--- src/rtl/segment_transition_ctl_pkg.sv ---
// ============================================================================
// Module      : segment_transition_ctl_pkg
// Description : Shared types and constants for the segment transition control
// Revision    : 1.0 - initial release
// ============================================================================
`default_nettype none

package segment_transition_ctl_pkg;

    localparam int          NUM_SEGMENT               = 2;
    localparam int unsigned TRANSITION_TIMEOUT_CYCLES = 2**24;
    localparam logic [15:0] REP_INFINITE              = 16'hFFFF;
    localparam logic [15:0] LOOP_CNT_MAX              = 16'hFFFE;

    typedef enum logic [7:0] {
        TRANSITION_MODE_SYNC_IDX = 8'h00,
        TRANSITION_MODE_SYS_TIME = 8'h01,
        TRANSITION_MODE_GPIO     = 8'h02,
        TRANSITION_MODE_EXT      = 8'hF0
    } transition_mode_t;

    typedef enum logic [2:0] {
        ST_PLAY          = 3'd0,
        ST_WAIT_IDX      = 3'd1,
        ST_WAIT_TIME     = 3'd2,
        ST_WAIT_GPIO     = 3'd3,
        ST_WAIT_EXT_LOOP = 3'd4
    } seg_ctl_state_t;

    function automatic logic is_valid_mode(input logic [7:0] mode);
        return (mode == TRANSITION_MODE_SYNC_IDX) ||
               (mode == TRANSITION_MODE_SYS_TIME) ||
               (mode == TRANSITION_MODE_GPIO)     ||
               (mode == TRANSITION_MODE_EXT);
    endfunction

endpackage

`default_nettype wire

--- src/rtl/segment_transition_ctl_if.sv ---
// ============================================================================
// Module      : segment_transition_ctl_if
// Description : Request/status bundle between register block, controller and
//               idx sampler. Adds TIMEOUT when SEG_TRANSITION_TIMEOUT_EN is set.
// Revision    : 1.0 - initial release
// ============================================================================
`default_nettype none

interface segment_transition_ctl_if;
    logic        update;
    logic        req_segment;
    logic [15:0] rep;
    logic [7:0]  mode;
    logic [63:0] value;
    logic [55:0] sys_time;
    logic [3:0]  gpio_in;
    logic        loop_pulse;
    logic        segment;
    logic        stop;
    logic        swapped;
    logic        busy;
    logic        err_mode;
`ifdef SEG_TRANSITION_TIMEOUT_EN
    logic        timeout;

    modport master (
        output update, req_segment, rep, mode, value, sys_time, gpio_in, loop_pulse,
        input  segment, stop, swapped, busy, err_mode, timeout
    );
    modport slave (
        input  update, req_segment, rep, mode, value, sys_time, gpio_in, loop_pulse,
        output segment, stop, swapped, busy, err_mode, timeout
    );
`else
    modport master (
        output update, req_segment, rep, mode, value, sys_time, gpio_in, loop_pulse,
        input  segment, stop, swapped, busy, err_mode
    );
    modport slave (
        input  update, req_segment, rep, mode, value, sys_time, gpio_in, loop_pulse,
        output segment, stop, swapped, busy, err_mode
    );
`endif
endinterface

`default_nettype wire

--- src/rtl/segment_transition_ctl_seg_loop_counter.sv ---
// ============================================================================
// Module      : seg_loop_counter
// Description : Loop counter for the active segment with saturation and the
//               finite-repeat completion compare.
// Revision    : 1.0 - initial release
// ============================================================================
`default_nettype none

module seg_loop_counter
    import segment_transition_ctl_pkg::*;
(
    input  wire        clk,
    input  wire        rst,
    input  wire        i_loop_pulse,
    input  wire        i_stop,
    input  wire        i_clear,
    input  wire [15:0] i_rep,
    output logic       o_done
);

    logic [15:0] r_loop_cnt;
    logic        w_count_en;

    assign w_count_en = i_loop_pulse & ~i_stop;
    // Compare uses the count before this pulse increments it, so REP=n means n+1 loops.
    assign o_done     = w_count_en && (i_rep != REP_INFINITE) && (r_loop_cnt == i_rep);

    always_ff @(posedge clk) begin
        if (rst) begin
            r_loop_cnt <= 16'd0;
        end else if (i_clear) begin
            r_loop_cnt <= 16'd0;
        end else if (w_count_en && (r_loop_cnt != LOOP_CNT_MAX)) begin
            r_loop_cnt <= r_loop_cnt + 16'd1;
        end
    end

endmodule

`default_nettype wire

--- src/rtl/segment_transition_ctl.sv ---
// ============================================================================
// Module      : segment_transition_ctl
// Description : Segment swap timing, finite repeat STOP and EXT ping-pong for
//               one double-buffered sequencer. Optional forced-swap timeout
//               enabled by SEG_TRANSITION_TIMEOUT_EN.
// Revision    : 1.0 - initial release
// ============================================================================
`default_nettype none

module segment_transition_ctl
    import segment_transition_ctl_pkg::*;
(
    input wire                       clk,
    input wire                       rst,
    segment_transition_ctl_if.slave  bus
);

    seg_ctl_state_t r_state, w_state_nxt;
    logic           r_segment, w_segment_nxt;
    logic           r_stop, w_stop_nxt;
    logic           r_swapped, w_swapped_nxt;
    logic           r_err_mode, w_err_mode_nxt;
    logic           r_req_seg, w_req_seg_nxt;
    logic [55:0]    r_value, w_value_nxt;
    logic [15:0]    r_rep_q [NUM_SEGMENT];
    logic [15:0]    w_rep_q_nxt [NUM_SEGMENT];
    logic [3:0]     r_gpio_prev;

    logic w_update_ok;
    logic w_gpio_rise;
    logic w_time_reached;
    logic w_waiting;
    logic w_trigger;
    logic w_cnt_clear;
    logic w_loop_done;
    logic w_timeout_hit;
    logic w_unused;

    assign w_unused       = &{1'b0, bus.value[63:56]};
    assign w_update_ok    = bus.update & is_valid_mode(bus.mode);
    assign w_gpio_rise    = bus.gpio_in[r_value[1:0]] & ~r_gpio_prev[r_value[1:0]];
    assign w_time_reached = (bus.sys_time >= r_value);
    assign w_waiting      = (r_state == ST_WAIT_IDX) || (r_state == ST_WAIT_TIME) ||
                            (r_state == ST_WAIT_GPIO);

    seg_loop_counter u_loop_counter (
        .clk          (clk),
        .rst          (rst),
        .i_loop_pulse (bus.loop_pulse),
        .i_stop       (r_stop),
        .i_clear      (w_cnt_clear),
        .i_rep        (r_rep_q[r_segment]),
        .o_done       (w_loop_done)
    );

`ifdef SEG_TRANSITION_TIMEOUT_EN
    logic [23:0] r_wait_cnt;
    logic        r_timeout;

    assign w_timeout_hit = w_waiting && (r_wait_cnt == 24'(TRANSITION_TIMEOUT_CYCLES - 1));
    assign bus.timeout   = r_timeout;

    always_ff @(posedge clk) begin
        if (rst) begin
            r_wait_cnt <= 24'd0;
            r_timeout  <= 1'b0;
        end else begin
            if (w_waiting && !w_update_ok && !w_trigger) begin
                r_wait_cnt <= r_wait_cnt + 24'd1;
            end else begin
                r_wait_cnt <= 24'd0;
            end
            if (w_timeout_hit && !w_update_ok) begin
                r_timeout <= 1'b1;
            end
        end
    end
`else
    assign w_timeout_hit = 1'b0;
`endif

    always_comb begin
        w_state_nxt    = r_state;
        w_segment_nxt  = r_segment;
        w_stop_nxt     = r_stop;
        w_swapped_nxt  = 1'b0;
        w_err_mode_nxt = r_err_mode | (bus.update & ~is_valid_mode(bus.mode));
        w_req_seg_nxt  = r_req_seg;
        w_value_nxt    = r_value;
        w_rep_q_nxt    = r_rep_q;
        w_trigger      = 1'b0;
        w_cnt_clear    = 1'b0;

        // A valid request preempts any trigger or repeat completion this cycle.
        if (w_update_ok) begin
            w_req_seg_nxt                   = bus.req_segment;
            w_rep_q_nxt[bus.req_segment]    = bus.rep;
            w_value_nxt                     = bus.value[55:0];
            case (bus.mode)
                TRANSITION_MODE_SYNC_IDX: w_state_nxt = ST_WAIT_IDX;
                TRANSITION_MODE_SYS_TIME: w_state_nxt = ST_WAIT_TIME;
                TRANSITION_MODE_GPIO:     w_state_nxt = ST_WAIT_GPIO;
                TRANSITION_MODE_EXT: begin
                    w_state_nxt   = ST_WAIT_EXT_LOOP;
                    w_segment_nxt = bus.req_segment;
                    w_swapped_nxt = 1'b1;
                    w_stop_nxt    = 1'b0;
                    w_cnt_clear   = 1'b1;
                end
                default: ;
            endcase
        end else begin
            case (r_state)
                ST_WAIT_IDX:  w_trigger = bus.loop_pulse | r_stop | w_timeout_hit;
                ST_WAIT_TIME: w_trigger = w_time_reached | w_timeout_hit;
                ST_WAIT_GPIO: w_trigger = w_gpio_rise | w_timeout_hit;
                ST_WAIT_EXT_LOOP: begin
                    if (w_loop_done) begin
                        w_segment_nxt = ~r_segment;
                        w_swapped_nxt = 1'b1;
                        w_stop_nxt    = 1'b0;
                        w_cnt_clear   = 1'b1;
                    end
                end
                ST_PLAY: begin
                    if (w_loop_done) begin
                        w_stop_nxt = 1'b1;
                    end
                end
                default: w_state_nxt = ST_PLAY;
            endcase

            if (w_trigger) begin
                w_state_nxt   = ST_PLAY;
                w_segment_nxt = r_req_seg;
                w_swapped_nxt = 1'b1;
                w_stop_nxt    = 1'b0;
                w_cnt_clear   = 1'b1;
            end
        end
    end

    always_ff @(posedge clk) begin
        if (rst) begin
            r_state     <= ST_PLAY;
            r_segment   <= 1'b0;
            r_stop      <= 1'b0;
            r_swapped   <= 1'b0;
            r_err_mode  <= 1'b0;
            r_req_seg   <= 1'b0;
            r_value     <= 56'd0;
            r_rep_q     <= '{default: REP_INFINITE};
            r_gpio_prev <= 4'd0;
        end else begin
            r_state     <= w_state_nxt;
            r_segment   <= w_segment_nxt;
            r_stop      <= w_stop_nxt;
            r_swapped   <= w_swapped_nxt;
            r_err_mode  <= w_err_mode_nxt;
            r_req_seg   <= w_req_seg_nxt;
            r_value     <= w_value_nxt;
            r_rep_q     <= w_rep_q_nxt;
            r_gpio_prev <= bus.gpio_in;
        end
    end

    assign bus.segment  = r_segment;
    assign bus.stop     = r_stop;
    assign bus.swapped  = r_swapped;
    assign bus.busy     = (r_state != ST_PLAY);
    assign bus.err_mode = r_err_mode;

endmodule

`default_nettype wire

--- src/flat_wrapper.sv ---
// flat-port wrapper written by rule: the top's interface ports become plain ports
module segment_transition_ctl_flat import segment_transition_ctl_pkg::*;
  (clk, rst, bus_update, bus_req_segment, bus_rep, bus_mode, bus_value, bus_sys_time, bus_gpio_in, bus_loop_pulse, bus_segment, bus_stop, bus_swapped, bus_busy, bus_err_mode);
  segment_transition_ctl_if bus_i ();
  input wire clk;
  input wire rst;
  input wire logic [$bits(bus_i.update)-1:0] bus_update;
  input wire logic [$bits(bus_i.req_segment)-1:0] bus_req_segment;
  input wire logic [$bits(bus_i.rep)-1:0] bus_rep;
  input wire logic [$bits(bus_i.mode)-1:0] bus_mode;
  input wire logic [$bits(bus_i.value)-1:0] bus_value;
  input wire logic [$bits(bus_i.sys_time)-1:0] bus_sys_time;
  input wire logic [$bits(bus_i.gpio_in)-1:0] bus_gpio_in;
  input wire logic [$bits(bus_i.loop_pulse)-1:0] bus_loop_pulse;
  output wire logic [$bits(bus_i.segment)-1:0] bus_segment;
  output wire logic [$bits(bus_i.stop)-1:0] bus_stop;
  output wire logic [$bits(bus_i.swapped)-1:0] bus_swapped;
  output wire logic [$bits(bus_i.busy)-1:0] bus_busy;
  output wire logic [$bits(bus_i.err_mode)-1:0] bus_err_mode;
  assign bus_i.update = bus_update;
  assign bus_i.req_segment = bus_req_segment;
  assign bus_i.rep = bus_rep;
  assign bus_i.mode = bus_mode;
  assign bus_i.value = bus_value;
  assign bus_i.sys_time = bus_sys_time;
  assign bus_i.gpio_in = bus_gpio_in;
  assign bus_i.loop_pulse = bus_loop_pulse;
  assign bus_segment = bus_i.segment;
  assign bus_stop = bus_i.stop;
  assign bus_swapped = bus_i.swapped;
  assign bus_busy = bus_i.busy;
  assign bus_err_mode = bus_i.err_mode;
  segment_transition_ctl u_core (.clk(clk), .rst(rst), .bus(bus_i));
endmodule
--- config.mk ---
export PLATFORM = ihp-sg13g2
export DESIGN_NAME = segment_transition_ctl_flat
export DESIGN_NICKNAME = d
export VERILOG_FILES = /design/src/rtl/segment_transition_ctl_pkg.sv /design/src/rtl/segment_transition_ctl_if.sv /design/src/rtl/segment_transition_ctl_seg_loop_counter.sv /design/src/rtl/segment_transition_ctl.sv /design/src/flat_wrapper.sv
export SDC_FILE = /design/constraint.sdc
export NUM_CORES = 1
export LEC_CHECK = 0
export ABC_AREA = 1
export ABC_CLOCK_PERIOD_IN_PS = 4000
export BUFFER_PORTS_ARGS = -buffer_cell sg13g2_buf_2
export CELL_PAD_IN_SITES_DETAIL_PLACEMENT = 1
export CELL_PAD_IN_SITES_GLOBAL_PLACEMENT = 1
export CORE_ASPECT_RATIO = 1.4
export CORE_MARGIN = 24
export CORE_UTILIZATION = 40
export CTS_CLUSTER_SIZE = 7
export DETAILED_ROUTE_END_ITERATION = 12
export GPL_ROUTABILITY_DRIVEN = 0
export PLACE_DENSITY = 0.88
export SYNTH_ARGS = -nofsm -noshare
export SYNTH_HDL_FRONTEND = slang
export SYNTH_HIERARCHICAL = 1
export SYNTH_SLANG_ARGS = --single-unit
--- constraint.sdc ---
create_clock -name clk -period 4 [get_ports clk]
set_input_delay 0.2 -clock clk [delete_from_list [all_inputs] [get_ports clk]]
set_output_delay 0.2 -clock clk [all_outputs]
set_load 0.05 [all_outputs]
After elaboration in Yosys (flattened, before gate mapping)
Index checks and enable logic that the tools add are counted.
{"block": "word_totals", "regBits": 116, "output_inout_bits": 5, "in_bits": 153, "word_cells": 94}
{"block": "classes", "eq_ne": 15, "n_lt_le_gt_ge": 5, "n_reduce_logical": 18, "addsub": 1, "bitwise": 12, "muxes": 32}
{"op": "$mux 16", "count": 4}
{"op": "$ge 56x56->1", "count": 1}
{"op": "$bwmux 32", "count": 1}
{"op": "$ne 16x16->1 const B", "count": 2}
{"op": "$mux 1", "count": 18}
{"op": "$add 16x1->16 const B", "count": 1}
{"op": "$demux 16 s1", "count": 1}
{"op": "$eq 16x16->1", "count": 1}
{"op": "$pmux 3 s4", "count": 1}
{"op": "$mux 3", "count": 3}
{"op": "$reduce_bool 3->1", "count": 3}
{"op": "$eq 8x1->1 const B", "count": 1}
{"op": "$eq 8x2->1 const B", "count": 1}
{"op": "$eq 8x8->1 const B", "count": 1}
{"op": "$logic_not 8->1", "count": 1}
{"op": "$ne 4x2->1 const B", "count": 2}
{"op": "$eq 3x2->1 const B", "count": 2}
{"op": "$ne 5x5->1 const B", "count": 1}
{"op": "$reduce_or 5->1", "count": 1}
{"op": "$and 1x1->1", "count": 4}
{"op": "$bmux 1 s2", "count": 2}
{"op": "$ge 2x2->1 const B", "count": 2}
{"op": "$logic_and 1x1->1", "count": 4}
{"op": "$not 1->1", "count": 4}
{"op": "17 further kinds", "count": 21}

Logic depth before layout (Yosys ltp)
Gate-level depths: netlist (run 1).
{"block": "logic_depth", "word_depth": 12, "depth_mapped": 28, "depth_no_buf": 28}

Modules after synthesis
The synthesis (run 1) kept the hierarchy.
{"mod": "segment_transition_ctl", "instances": 1, "cells_per_inst": 725, "area_per_inst_um2": 10067.3, "seq_area_each_um2": 4898.9}
{"mod": "seg_loop_counter", "instances": 1, "cells_per_inst": 162, "area_per_inst_um2": 2013.6, "seq_area_each_um2": 783.8}

Worst setup path before layout (run 1)
Ideal clock, no wire load.
{"block": "synth_timing", "path_kind": "reg-to-reg", "from": "register u_core.r_segment, in the netlist u_core/bus.segment", "to": "register u_core.u_loop_counter.r_loop_cnt[5]", "n_path_buf": 3, "t_required_ns": 3.870, "period_less_slack_ns": 2.113, "path_stages_with_launch": 20, "path_slack_ns": 1.887, "setup_ns": 0.130, "t_arrival_ns": 1.983, "path_cell_list": "dfrbpq_1 -> buf_4 -> buf_1 -> nand2_1 -> o21ai_1 -> nand4_1 -> nor4_1 -> nor2b_1 -> nor2_1 -> nor2_1 -> inv_1 -> nor3_1 -> a21oi_1 -> nand3_1 -> nand2_2 -> inv_1 -> nor2_1 -> inv_1 -> buf_1 -> nor3_1"}
{"block": "synth_via", "elab_chain_len": 12, "word_cells_on_any_way": 13, "classes_between": "eq/ne (2); mux (7); bitwise (1); reduce/logical (3)"}
{"element": "from (decl)", "line": "segment_transition_ctl.sv:19", "text": "logic r_segment, w_segment_nxt;"}
{"element": "from (signal assigned)", "line": "segment_transition_ctl.sv:156", "text": "r_segment <= w_segment_nxt;"}
{"element": "$not 1->2 (implied by the code) (*)", "line": "segment_transition_ctl.sv:52", "text": ".i_rep (r_rep_q[r_segment]),"}
{"element": "$mux 16 (implied by the code) (*) (3 in a row)", "line": "segment_transition_ctl.sv:52"}
{"element": "$ne 16x16->1", "line": "segment_transition_ctl_seg_loop_counter.sv:26", "text": "assign o_done = w_count_en && (i_rep != REP_INFINITE) && (r_loop_cnt == i_rep);"}
{"element": "$logic_and 1x1->1", "line": "segment_transition_ctl_seg_loop_counter.sv:26"}
{"element": "$logic_and 1x1->1 (*)", "line": "segment_transition_ctl_seg_loop_counter.sv:26"}
{"element": "net u_core.w_loop_done", "line": "segment_transition_ctl.sv:35", "text": "logic w_loop_done;"}
{"element": "$mux 1 (*)", "line": "segment_transition_ctl.sv:118", "text": "if (w_loop_done) begin"}
{"element": "$mux 1 (*)", "line": "segment_transition_ctl.sv:113", "text": "case (r_state)"}
{"element": "$mux 1 (*)", "line": "segment_transition_ctl.sv:133", "text": "if (w_trigger) begin"}
{"element": "$mux 1 (*)", "line": "segment_transition_ctl.sv:95", "text": "if (w_update_ok) begin"}
{"element": "net u_core.w_cnt_clear", "line": "segment_transition_ctl.sv:34", "text": "logic w_cnt_clear;"}
{"element": "$reduce_or 2->1 (no line) (*)"}
{"element": "to (signal assigned)", "line": "segment_transition_ctl_seg_loop_counter.sv:34", "text": "r_loop_cnt <= r_loop_cnt + 16'd1;"}
{"element": "to (decl)", "line": "segment_transition_ctl_seg_loop_counter.sv:21", "text": "logic [15:0] r_loop_cnt;"}
The timed path passes the listed nets; every way through them passes the cells marked *. The select of a mux whose other input is x is not followed.
A chain may end at the register's enable or synchronous reset.

Worst setup path after layout (run 1)
Ends and elaborated chain as after synthesis.

==> summary.txt, run 1 <==
Power
  • Overall Power: 3.369 mW
  • Leakage Power: 791.9 nW
  • PwrDens: approximately 210 nW/um^2
  • VDD IR max: 3.172 mV

Clocking
  • CTS clk-pin slew, worst paths: 0.02 ns
  • Root buf cell: buf_8
  • Clk Latency, worst-skew pair: 0.37 ns
  • CTS tree: built
  • Resize count post-CTS: 0
  • TritonCTS Buffers: 49
  • # H-tree levels: 5
  • Clock Sinks: 116
  • Clk buf depth: 3

Setup path
  • CP Class: reg -> reg
  • Worst Setup Start Kind: register
  • Critical Path RT: about 4.2 ns
  • Slowest CP cell: dfrbpq_1
  • Crit path max fanout: 8
  • Critical register-to-register path startpoint: u_core/bus.segment$_SDFFE_PP0P_
  • Worst EP arrival: 2.90 ns
  • R2R cell count: 20
  • CP endpoint kind: register
  • Reg2reg end: u_core/u_loop_counter/r_loop_cnt[5]$_SDFFE_PP0P_
  • R2r setup slk: 1.33 ns
  • Critical Path Most Common Cell: buf_1
  • Crit path cell chain: buf_1, buf_1, buf_1, nand2_1, o21ai_1, nand4_1, nor4_1, nor2b_1, nor2_1, nor2_1, inv_1, nor3_1, a21oi_1, nand3_1, nand2_2, inv_1, nor2_1, inv_1, buf_1, nor3_1
  • Largest stage delay on the critical path: 0.27 ns

STA
  • Max Fclk: 374.3 MHz
  • Final setup TNS: 0 ns
  • Worst slew pin tran: 0.4401 ns
  • Tcrit/Tclk final: between 60% and 70%
  • Final Hold Fails: 0
  • RSZ-0062 raised after global routing: false
  • Final setup fails: 0
  • Slew Limit Fails: 0
  • Fin crit period: 2.671 ns
  • Setup Skew: 0.009010 ns
  • Max-slew headroom: 82.45%
  • Max-fanout violation count: 1

Detailed routing
  • Routed len/inst: 24.57 um
  • Drt total wl: slightly above 30 mm
  • ANT nets after route: 0
  • Iter 0 DRT Violations: 390
  • Pre-Repair DR Iteration Count: 4
  • Final routed DRC violation total: 0
  • Vias per cell: around 5.5
  • Vias: 6743

Finish
  • Nets: approximately 1400
  • ANT cells: 0
  • Share of layout cells above drive strength 1: 18.39%
  • Area delta synth->final: 32.00%

Synth
  • Area leader, netlist: dfrbpq_1
  • Mean post-synth cell area: 13.62 um^2
  • Syn. warnings: 5
  • #FFs+latches synth: approximately 120
  • Synth unique cells: 31
  • Synth area leaders: dfrbpq_1, o21ai_1, a21oi_1
  • Syn Inst Count: 887
  • Synth top area share: 47.04%
  • Synthesized cell area: roughly 12000 um^2
  • Ys flop type: dfrbpq_1
  • Sequential area share after synthesis: between 40% and 50%

Outcome
  • Run status: finished, violations left
  • Violated checks: fanout limit

GRT
  • Pin count of the biggest net entering global routing: 17
  • Global-route wire length before repair: 46.98 mm
  • Vias in the first global route: 6959
  • Antenna violations before repair: 0
  • GRT overflow: 0
  • Overall routing resource usage: 8.196%

Floorplanning
  • Tap Count: 0
  • # IOs: about 160
  • Initial Utilization: about two fifths
  • Die area: ~49000 um^2
  • Row count: 53
  • Die Y: around 250 um
  • Core ar.: 29430 um^2
  • Die X: 194.9 um

Job
  • Max Cap Viol: 0

Place
  • IO Port Bufs: 149
  • Dpl hpwl: 24.02 mm

Min path
  • Hold crit path type: in -> reg
  • Worst hold start: rst
  • Hold path cells: 2
  • Hold Path Sink: u_core/bus.swapped$_SDFF_PP0_
[cells in the mapped netlist, drive strengths merged (4+ instances only)]
cell,n
inv,166
o21ai,125
dfrbpq,116
a21oi,115
nand2,101
nor2,65
buf,36
a22oi,32
nor3,29
nand3,20
nand2b,18
nand4,16
nor2b,15
xnor2,10
nor4,8
nand3b,6
and2,4
[metal layers]
layer   GRT usage, %  wire (um)  up-vias
Metal5             0          0        -
Metal3         11.27      11720      150
Metal4        0.2753        945        0
Metal1             -          -     3585
Metal2         22.56      17520     3008
[how the worst max path moves through the flow]
stage / cells after the start / slack, ns / to / startpoint
floorplan: 19 / 1.89 / u_core/u_loop_counter/r_loop_cnt[5]$_SDFFE_PP0P_ / u_core/bus.segment$_SDFFE_PP0P_
global placement: 20 / 1.40 / u_core/u_loop_counter/r_loop_cnt[5]$_SDFFE_PP0P_ / u_core/bus.segment$_SDFFE_PP0P_
detailed placement: 20 / 1.37 / u_core/u_loop_counter/r_loop_cnt[5]$_SDFFE_PP0P_ / u_core/bus.segment$_SDFFE_PP0P_
CTS: 20 / 1.33 / u_core/u_loop_counter/r_loop_cnt[5]$_SDFFE_PP0P_ / u_core/bus.segment$_SDFFE_PP0P_
global route: 20 / 1.03 / u_core/u_loop_counter/r_loop_cnt[5]$_SDFFE_PP0P_ / u_core/bus.segment$_SDFFE_PP0P_
finish: 20 / 1.33 / u_core/u_loop_counter/r_loop_cnt[5]$_SDFFE_PP0P_ / u_core/bus.segment$_SDFFE_PP0P_
[what timing repair did]
action,in CTS,in global routing
endpoints found under the hold margin,4,0
hold buffers,4,0
setup buffers,0,0
setup endpoints to repair,0,0
[where the power goes]
| part | internal (mW) | switching [mW] |
|---|---|---|
| Sequential | 1.54 | 0.00407 |
| Combinational | 0.0684 | 0.0901 |
| Clock | 1.19 | 0.474 |
[cells in the final DEF (no fill, tap or decap), types with 17 or more instances in the layout]
cell / Yosys / routed
nand3_1: 20 / 20
nand2_1: 89 / 89
inv_1: 159 / 171
nor3_1: 26 / 26
nand2b_1: 17 / 17
dfrbpq_1: 116 / 116
tiehi: 2 / 116
a21oi_1: 115 / 115
nor2_1: 61 / 61
buf_2: 6 / 149
a22oi_1: 32 / 32
buf_1: 26 / 50
buf_8: 1 / 33
o21ai_1: 125 / 125
[cells by family after synthesis]
logic type                Yosys count  share of synthesized area [%]
and+or+nand+nor                   283                          20.10
AOI/OAI and AO/OA                 274                          21.14
buffers and inverters             202                          10.41
DFF                               116                          47.04
xor gates and xnor gates           10                          1.202
other                               2                         0.1202
[final cells by class]
class	count	area, um^2
Clock inverter	12	65.32
Timing Repair Buffer	203	1780
Fill cell	2169	13480
Clock buffer	49	1504
Inverter	166	947.1
Tie cell	116	841.9
Sequential cell	116	5683
Multi-Input combinational cell	567	5127
[critical path: cells and delay by family (launching register included)]
kind / cells / cell delay, ns
buffers and inverters: 7 / 0.96
flip-flops: 1 / 0.27
AO/OA/AOI/OAI: 2 / 0.19
AND/OR/NAND/NOR: 11 / 1.12
[state kept, by name, indices dropped and copies added (netlist names)]
name                              flops
u_core/bus.swapped                    1
u_core/r_req_seg                      1
u_core/bus.err_mode                   1
u_core/r_rep_q                       32
u_core/u_loop_counter/r_loop_cnt     16
u_core/bus.stop                       1
u_core/r_state                        3
u_core/r_value                       56
u_core/bus.segment                    1
u_core/r_gpio_prev                    4
[per-stage QoR]
stage / cells / hold WS (ns) / util (%) / cell area, um^2 / setup slack [ns]
global route: 1229 / 0.009600 / 54.20 / 15950 / 1.031
finish: 1229 / 0.02053 / 54.20 / 15950 / 1.329
detailed placement: 1164 / 0.2905 / 48.64 / 14310 / 1.365
global placement: 1164 / 0.2832 / 48.64 / 14310 / 1.403
CTS: 1229 / 0.005674 / 54.20 / 15950 / 1.334
floorplan: 1001 / 0.2734 / - / 12910 / 1.887
Note: power is estimated with default switching activity, not from simulation.
==> inputs of run 2 (changes only) <==
--- a/config.mk
+++ b/config.mk
@@ -5,8 +5,8 @@
 export SDC_FILE = /design/constraint.sdc
 export NUM_CORES = 1
 export LEC_CHECK = 0
-export ABC_AREA = 1
-export ABC_CLOCK_PERIOD_IN_PS = 4000
+export ABC_AREA = 0
+export ABC_CLOCK_PERIOD_IN_PS = 2800
 export BUFFER_PORTS_ARGS = -buffer_cell sg13g2_buf_2
 export CELL_PAD_IN_SITES_DETAIL_PLACEMENT = 1
 export CELL_PAD_IN_SITES_GLOBAL_PLACEMENT = 1
@@ -16,7 +16,7 @@
 export CTS_CLUSTER_SIZE = 7
 export DETAILED_ROUTE_END_ITERATION = 12
 export GPL_ROUTABILITY_DRIVEN = 0
-export PLACE_DENSITY = 0.88
+export PLACE_DENSITY = 0.86
 export SYNTH_ARGS = -nofsm -noshare
 export SYNTH_HDL_FRONTEND = slang
 export SYNTH_HIERARCHICAL = 1
==> constraint.sdc (replaced) <==
create_clock -name clk -period 2.8 [get_ports clk]
set_input_delay 0.14 -clock clk [delete_from_list [all_inputs] [get_ports clk]]
set_output_delay 0.14 -clock clk [all_outputs]
set_load 0.05 [all_outputs]
==> summary.txt, run 2 <==
Outcome
  • Run status: finished, violations left
  • Violated checks: fanout limit

STA
  • Final setup fails: 0 (unchanged)
  • RSZ-0062 raised after global routing: false
  • Max Fclk: 416.5 MHz (+11%)
  • Tcrit/Tclk final: 85.76% (+19 points)
  • Max-fanout violation count: 1 (unchanged)
  • Setup Skew: 0.01668 ns (+0.007674 ns)
  • Max-slew headroom: 87.38% (+4.9 points)
  • Worst slew pin tran: 0.3165 ns (-0.1236 ns)
  • Fin crit period: 2.401 ns (-0.2701 ns)
  • Final Hold Fails: 0 (unchanged)
  • Slew Limit Fails: 0 (unchanged)
  • Final setup TNS: 0 ns (unchanged)

Synth
  • Syn Inst Count: 800 (-9.8%)
  • Synthesized cell area: 12500 um^2 (+3.5%)
  • Syn. warnings: 5 (unchanged)
  • Area leader, netlist: dfrbpq_1
  • Synth unique cells: 39 (+26%)
  • #FFs+latches synth: 116 (unchanged)
  • Ys flop type: dfrbpq_1
  • Synth area leaders: dfrbpq_1, nand2_1, mux2_1
  • Sequential area share after synthesis: 45.45% (-1.6 points)
  • Synth top area share: 45.45% (-1.6 points)
  • Mean post-synth cell area: 15.63 um^2 (+15%)
  • Count leader, synth: nand2_1
  • Top post-synthesis cells by count: nand2_1, dfrbpq_1, a21oi_1

Place
  • IO Port Bufs: 149 (unchanged)
  • Placed cells: 1071 (-8.0%)
  • Dpl hpwl: 24.40 mm (+1.6%)

Detailed routing
  • ANT nets after route: 0 (unchanged)
  • Pre-Repair DR Iteration Count: 5 (+1)
  • Routed len/inst: 28.43 um (+16%)
  • Iter 0 DRT Violations: 437 (+12%)
  • Vias per cell: 5.756 (+4.9%)
  • Vias: 6873 (+1.9%)
  • Drt total wl: 33.95 mm (+12%)
  • Final routed DRC violation total: 0 (unchanged)

GRT
  • Overall routing resource usage: 9.032% (+0.84 points)
  • Vias in the first global route: 7226 (+3.8%)
  • Pin count of the biggest net entering global routing: 17 (unchanged)
  • Global-route wire length before repair: 51.96 mm (+11%)
  • Antenna violations before repair: 0 (unchanged)
  • GRT overflow: 0 (unchanged)

Clocking
  • Resize count post-CTS: 0 (unchanged)
  • Clock Sinks: 116 (unchanged)
  • TritonCTS Buffers: 49 (unchanged)
  • Root buf cell: buf_8
  • Post-CTS setup buffer count: 0 (unchanged)
  • CTS Hold Bufs: 61 (+57)
  • CTS tree: built
  • # H-tree levels: 5 (unchanged)
  • Clk Latency, worst-skew pair: 0.37 ns (about the same)
  • Clk buf depth: 3 (unchanged)
  • CTS clk-pin slew, worst paths: 0.02 ns (about the same)

Setup path
  • R2r setup slk: 0.40 ns (-0.93 ns)
  • CP endpoint kind: register
  • Critical register-to-register path startpoint: u_core/bus.segment$_SDFFE_PP0P_
  • Crit path buf inv count: 3 (-4)
  • CP top delay family: simple AND/OR/NAND/NOR gates
  • CP Depth: 14 (-30%)
  • Critical Path RT: 3.02 ns (-1.21 ns)
  • Reg2reg end: u_core/u_loop_counter/r_loop_cnt[0]$_SDFFE_PP0P_
  • R2R cell count: 14 (-30%)
  • CP Class: reg -> reg
  • Worst Setup Start Kind: register
  • Largest stage delay on the critical path: 0.28 ns (about the same)
  • Crit path max fanout: 8 (unchanged)
  • Crit path from: u_core/bus.segment$_SDFFE_PP0P_
  • CP Capture Point: u_core/u_loop_counter/r_loop_cnt[0]$_SDFFE_PP0P_
  • Slowest CP cell: dfrbpq_1
  • Crit path cell chain: buf_1, mux2_1, nand4_1, nor4_1, o21ai_1, and4_1, nand2_1, o21ai_1, nor4_2, or2_2, inv_1, or2_1, buf_1, nor3_1
  • Worst EP arrival: 2.62 ns (-0.28 ns)

Floorplanning
  • Row count: 54 (+1.9%)
  • Tap Count: 0 (unchanged)
  • Die area: 50770 um^2 (+2.7%)
  • Die Y: 257.2 um (+1.4%)
  • Core ar.: 30470 um^2 (+3.6%)
  • # IOs: 158 (unchanged)
  • Die X: 197.4 um (+1.3%)
  • Initial Utilization: 41.03% (about the same)

Finish
  • Register area: 5683 um^2 (unchanged)
  • Multi-input logic area: 6269 um^2 (+22%)
  • Area delta synth->final: 37.99%
  • Largest reg by FF count: u_core/r_value
  • Most frequent cells in the layout: buf_2, nand2_1, dfrbpq_1, tiehi, a21oi_1
  • Number of flip-flops in the largest register: 56 (unchanged)
  • ANT cells: 0 (unchanged)
  • Nets: 1337 (-2.6%)
  • Fill cells: 2083 (-4.0%)
  • Biggest registers after layout: u_core/r_value x56, u_core/r_rep_q x32, u_core/u_loop_counter/r_loop_cnt x16
  • Most common cell after layout, fill and taps aside: buf_2
  • Share of layout cells above drive strength 1: 18.01% (-0.38 points)
  • Layout Cells excl Fill: 1194 (-2.8%)

Power
  • PwrDens: 281.5 nW/um^2 (+33%)
  • Leakage Power: 814.4 nW (+2.8%)
  • VDD IR max: 7.978 mV (+150%)

Min path
  • Worst hold start: bus_mode[0]
  • Hold crit path type: in -> reg

Job
  • Max Cap Viol: 0 (unchanged)
## run 2: metrics by stage
step                      setup WS [ns]  utilization [%]  area (um^2)  total power, mW  hold WS (ns)
after floorplan                  0.4639                -        13330            2.309        0.2301
after CTS                        0.3929            56.57        17240            4.861      0.008940
after detailed placement         0.5161            48.15        14670            2.414        0.2801
after global routing             0.1051            56.62        17250            5.004      0.005448
final                            0.3987            56.62        17250            4.856       0.01529
after global placement           0.5633            48.15        14670            2.408        0.2711
## run 2: worst register-to-register path, stage delays in order, from the launching register on
cell and delay [ns]:
dfrbpq_1 0.28, buf_1 0.25, mux2_1 0.21, nand4_1 0.15
nor4_1 0.22, o21ai_1 0.10, and4_1 0.10, nand2_1 0.05
o21ai_1 0.07, nor4_2 0.17, or2_2 0.13, inv_1 0.03
or2_1 0.18, buf_1 0.18, nor3_1 0.13
## run 2: kinds of logic after synthesis
logic type	count (synthesis)	synth area share, %
AND/OR/NAND/NOR	388	27.73
AO/OA/AOI/OAI	130	10.26
flip-flops	116	45.45
buffers and inverters	74	4.295
multiplexers	53	7.851
XOR/XNOR	37	4.295
other	2	0.1161
## run 2: metal layers
| layer | global-route usage (%) | part of all wire [%] | vias to the layer above | routed length, um |
|---|---|---|---|---|
| Metal1 | - | - | 3476 | - |
| Metal2 | 26.06 | 59 | 3194 | 20170 |
| Metal3 | 11.36 | 36 | 203 | 12160 |
| Metal4 | 0.4813 | 4.8 | 0 | 1617 |
| Metal5 | 0 | 0 | - | 0 |
## run 2: area by class of cell
cell class | instances | share of cell area [%]
multi-input cells | 608 | 36.33
inverters | 38 | 1.199
flip-flops and latches | 116 | 32.94
clock buffers | 49 | 8.718
repair buffers | 255 | 15.55
tie cells | 116 | 4.880
clock inverters | 12 | 0.3786
## run 2: power breakdown
part | switching [mW] | internal, mW
clock network | 0.689 | 1.70
logic | 0.122 | 0.142
registers | 0.00695 | 2.19
total | 0.818 | 4.04
## run 2: worst min-delay path by stage
stage	slack (ns)	depth (start not counted)	to
floorplan	0.23	1	u_core/r_gpio_prev[0]$_SDFF_PP0_
global placement	0.27	2	u_core/bus.err_mode$_SDFF_PP0_
detailed placement	0.28	2	u_core/bus.err_mode$_SDFF_PP0_
CTS	0.009	4	u_core/r_state[0]$_SDFFE_PP0P_
global route	0.005	4	u_core/r_state[0]$_SDFFE_PP0P_
finish	0.02	4	u_core/r_state[0]$_SDFFE_PP0P_
==> inputs of run 3 (changes only) <==
--- a/config.mk
+++ b/config.mk
@@ -16,6 +16,7 @@
 export CTS_CLUSTER_SIZE = 7
 export DETAILED_ROUTE_END_ITERATION = 12
 export GPL_ROUTABILITY_DRIVEN = 0
+export GPL_TIMING_DRIVEN = 0
 export PLACE_DENSITY = 0.86
 export SYNTH_ARGS = -nofsm -noshare
 export SYNTH_HDL_FRONTEND = slang
==> summary.txt, run 3 (synthesized netlist as in run 2, its figures left out) <==
Setup path
  • Critical register-to-register path startpoint: u_core/bus.segment$_SDFFE_PP0P_
  • R2R cell count: 19 (+5)
  • CP Depth: 19 (+5)
  • Reg2reg end: u_core/u_loop_counter/r_loop_cnt[2]$_SDFFE_PP0P_
  • Critical Path Most Common Cell: buf_2
  • Critical Path RT: 3.04 ns (+0.02 ns)
  • Crit path max fanout: 8 (unchanged)
  • Largest stage delay on the critical path: 0.21 ns (-0.07 ns)
  • CP endpoint kind: register
  • Worst EP arrival: 2.81 ns (+0.19 ns)
  • Crit path from: u_core/bus.segment$_SDFFE_PP0P_
  • CP top delay family: buffers and inverters
  • Crit path cell chain: buf_4, buf_2, buf_4, mux2_1, xnor2_1, nand4_1, nor2_1, and4_1, nand2_1, o21ai_1, nor4_2, or2_2, inv_1, or2_1, buf_1, buf_2, buf_1, buf_2, nor2_1
  • Crit path buf inv count: 8 (+5)
  • CP Capture Point: u_core/u_loop_counter/r_loop_cnt[2]$_SDFFE_PP0P_
  • Slowest CP cell: mux2_1
  • CP Class: reg -> reg
  • R2r setup slk: 0.23 ns (-0.17 ns)
  • Worst Setup Start Kind: register

STA
  • Max Fclk: 389.1 MHz (-6.6%)
  • Slew Limit Fails: 0 (unchanged)
  • Max-slew headroom: 88.14% (+0.77 points)
  • Fin crit period: 2.570 ns (+0.1689 ns)
  • Setup Skew: 0.01365 ns (-0.003039 ns)
  • RSZ-0062 raised after global routing: false
  • Tcrit/Tclk final: 91.79% (+6.0 points)
  • Final setup TNS: 0 ns (unchanged)
  • Final Hold Fails: 0 (unchanged)
  • Worst slew pin tran: 0.2973 ns (-0.01921 ns)
  • Final setup fails: 0 (unchanged)
  • Max-fanout violation count: 1 (unchanged)
  • Hold WS: 0.03755 ns (+0.02226 ns)
  • Final worst slack: 0.2298 ns (-0.1689 ns)

Floorplanning
  • Die area: 50770 um^2 (unchanged)
  • Initial Utilization: 41.03% (unchanged)
  • # IOs: 158 (unchanged)
  • Die Y: 257.2 um (unchanged)
  • Tap Count: 0 (unchanged)
  • Row count: 54 (unchanged)
  • Core ar.: 30470 um^2 (unchanged)
  • Die X: 197.4 um (unchanged)

Place
  • Pre-CTS setup slack: -0.08347 ns (-0.5996 ns)
  • Placed cells: 1093 (+2.1%)
  • Dpl hpwl: 26.41 mm (+8.2%)
  • IO Port Bufs: 149 (unchanged)
  • Cell Area, Placed: 14900 um^2 (+1.6%)

Clocking
  • CTS tree: built
  • # H-tree levels: 5 (unchanged)
  • TritonCTS Buffers: 49 (unchanged)
  • Clock Sinks: 116 (unchanged)
  • Root buf cell: buf_8
  • Clk buf depth: 3 (unchanged)
  • CTS clk-pin slew, worst paths: 0.02 ns (about the same)
  • Clk Latency, worst-skew pair: 0.37 ns (about the same)

Finish
  • Finished Cell Area: 17590 um^2 (+1.9%)
  • Area delta synth->final: 40.66%
  • Most common cell after layout, fill and taps aside: buf_2
  • Number of flip-flops in the largest register: 56 (unchanged)
  • Most frequent cells in the layout: buf_2, nand2_1, dfrbpq_1, tiehi, a21oi_1
  • Nets: 1364 (+2.0%)
  • ANT cells: 0 (unchanged)
  • Largest reg by FF count: u_core/r_value
  • Biggest registers after layout: u_core/r_value x56, u_core/r_rep_q x32, u_core/u_loop_counter/r_loop_cnt x16
  • Share of layout cells above drive strength 1: 19.16% (+1.2 points)
  • Final Core Density: 57.72% (+1.1 points)
  • Layout Cells excl Fill: 1221 (+2.3%)

Power
  • PwrDens: 278.2 nW/um^2 (-1.2%)
  • VDD IR max: 6.374 mV (-20%)
  • Internal: 4.044 mW (+0.16%)
  • Clock power frac: 49.4% (about the same)
  • Switching share of power: 17.31% (+0.47 points)
  • Psw: 0.8470 mW (+3.6%)
  • Flop pwr share: 44.9% (-0.4 points)
  • Gate power share: 5.7% (+0.3 points)
  • Overall Power: 4.892 mW (+0.74%)
  • Leakage Power: 794.2 nW (-2.5%)

Detailed routing
  • Vias: 7006 (+1.9%)
  • Iter 0 DRT Violations: 526 (+20%)
  • Final routed DRC violation total: 0 (unchanged)
  • Drt total wl: 36.43 mm (+7.3%)
  • Vias per cell: 5.738 (-0.32%)
  • WL Metal2: 22.13 mm (+9.7%)
  • ANT nets after route: 0 (unchanged)
  • Pre-Repair DR Iteration Count: 4 (-1)
  • Metal3 Wirelength: 12.70 mm (+4.4%)
  • Uppermost layer routed: Metal4
  • WL Metal4: 1.596 mm (-1.3%)
  • Routed len/inst: 29.83 um (+4.9%)

GRT
  • Antenna violations before repair: 0 (unchanged)
  • Vias in the first global route: 7139 (-1.2%)
  • GRT overflow: 0 (unchanged)
  • Pin count of the biggest net entering global routing: 17 (unchanged)
  • Global-route wire length before repair: 53.52 mm (+3.0%)
  • Overall routing resource usage: 9.493% (+0.46 points)

Outcome
  • Run status: finished, violations left
  • Violated checks: fanout limit

Job
  • Max Cap Viol: 0 (unchanged)

Min path
  • Hold crit path type: in -> reg
## run 3: changes by cell type in the layout (fill, tap and decap cells not counted), sizes merged
| cell | before | now |
|---|---|---|
| dlygate4sd3 | 62 | 66 |
| buf | 242 | 265 |
## run 3: what timing repair did
item,4_1_cts,5_1_grt
resized for setup,2,7
cloned,0,0
pin swaps,0,3
setup endpoints to repair,8,13
setup buffers,0,1
hold endpoints to repair,63,5
hold buffers,62,4
## run 3: per-layer routing
layer   GRT usage (%)  vias to the layer above
Metal5              0                        -
Metal1              -                     3537
Metal3          11.68                      210
Metal2          27.65                     3259
Metal4         0.5776                        0
## run 3: power by group through the flow
stage	Sequential [mW]	Combinational (mW)	Clock (mW)
3_3_place_gp	2.21	0.196	0
5_1_grt	2.20	0.303	2.53
6_report	2.20	0.277	2.42
2_1_floorplan	2.22	0.0942	0
3_5_place_dp	2.21	0.207	0
4_1_cts	2.20	0.264	2.42
## run 3: how the worst min path moves through the flow
stage / start / to / cells past startpoint
floorplan: bus_gpio_in[0] / u_core/r_gpio_prev[0]$_SDFF_PP0_ / 1
CTS: bus_rep[4] / u_core/r_rep_q[4]$_SDFFE_PP1P_ / 3
global placement: u_core/bus.err_mode$_SDFF_PP0_ / u_core/bus.err_mode$_SDFF_PP0_ / 2
global route: bus_rep[15] / u_core/r_rep_q[31]$_SDFFE_PP1P_ / 3
finish: bus_rep[9] / u_core/r_rep_q[9]$_SDFFE_PP1P_ / 3
detailed placement: u_core/bus.err_mode$_SDFF_PP0_ / u_core/bus.err_mode$_SDFF_PP0_ / 2
## run 3: worst min-delay path, stage by stage
cell,delay (ns)
buf_2,0.06
mux2_1,0.09
or2_1,0.06
## run 3: cell type report
class	instances	area [um^2]
Buffer	36	339.3
Clock buffer	49	1504
Clock inverter	12	65.32
Fill cell	2089	12880
Inverter	38	206.8
Multi-Input combinational cell	608	6281
Sequential cell	116	5683
Tie cell	116	841.9
Timing Repair Buffer	246	2665
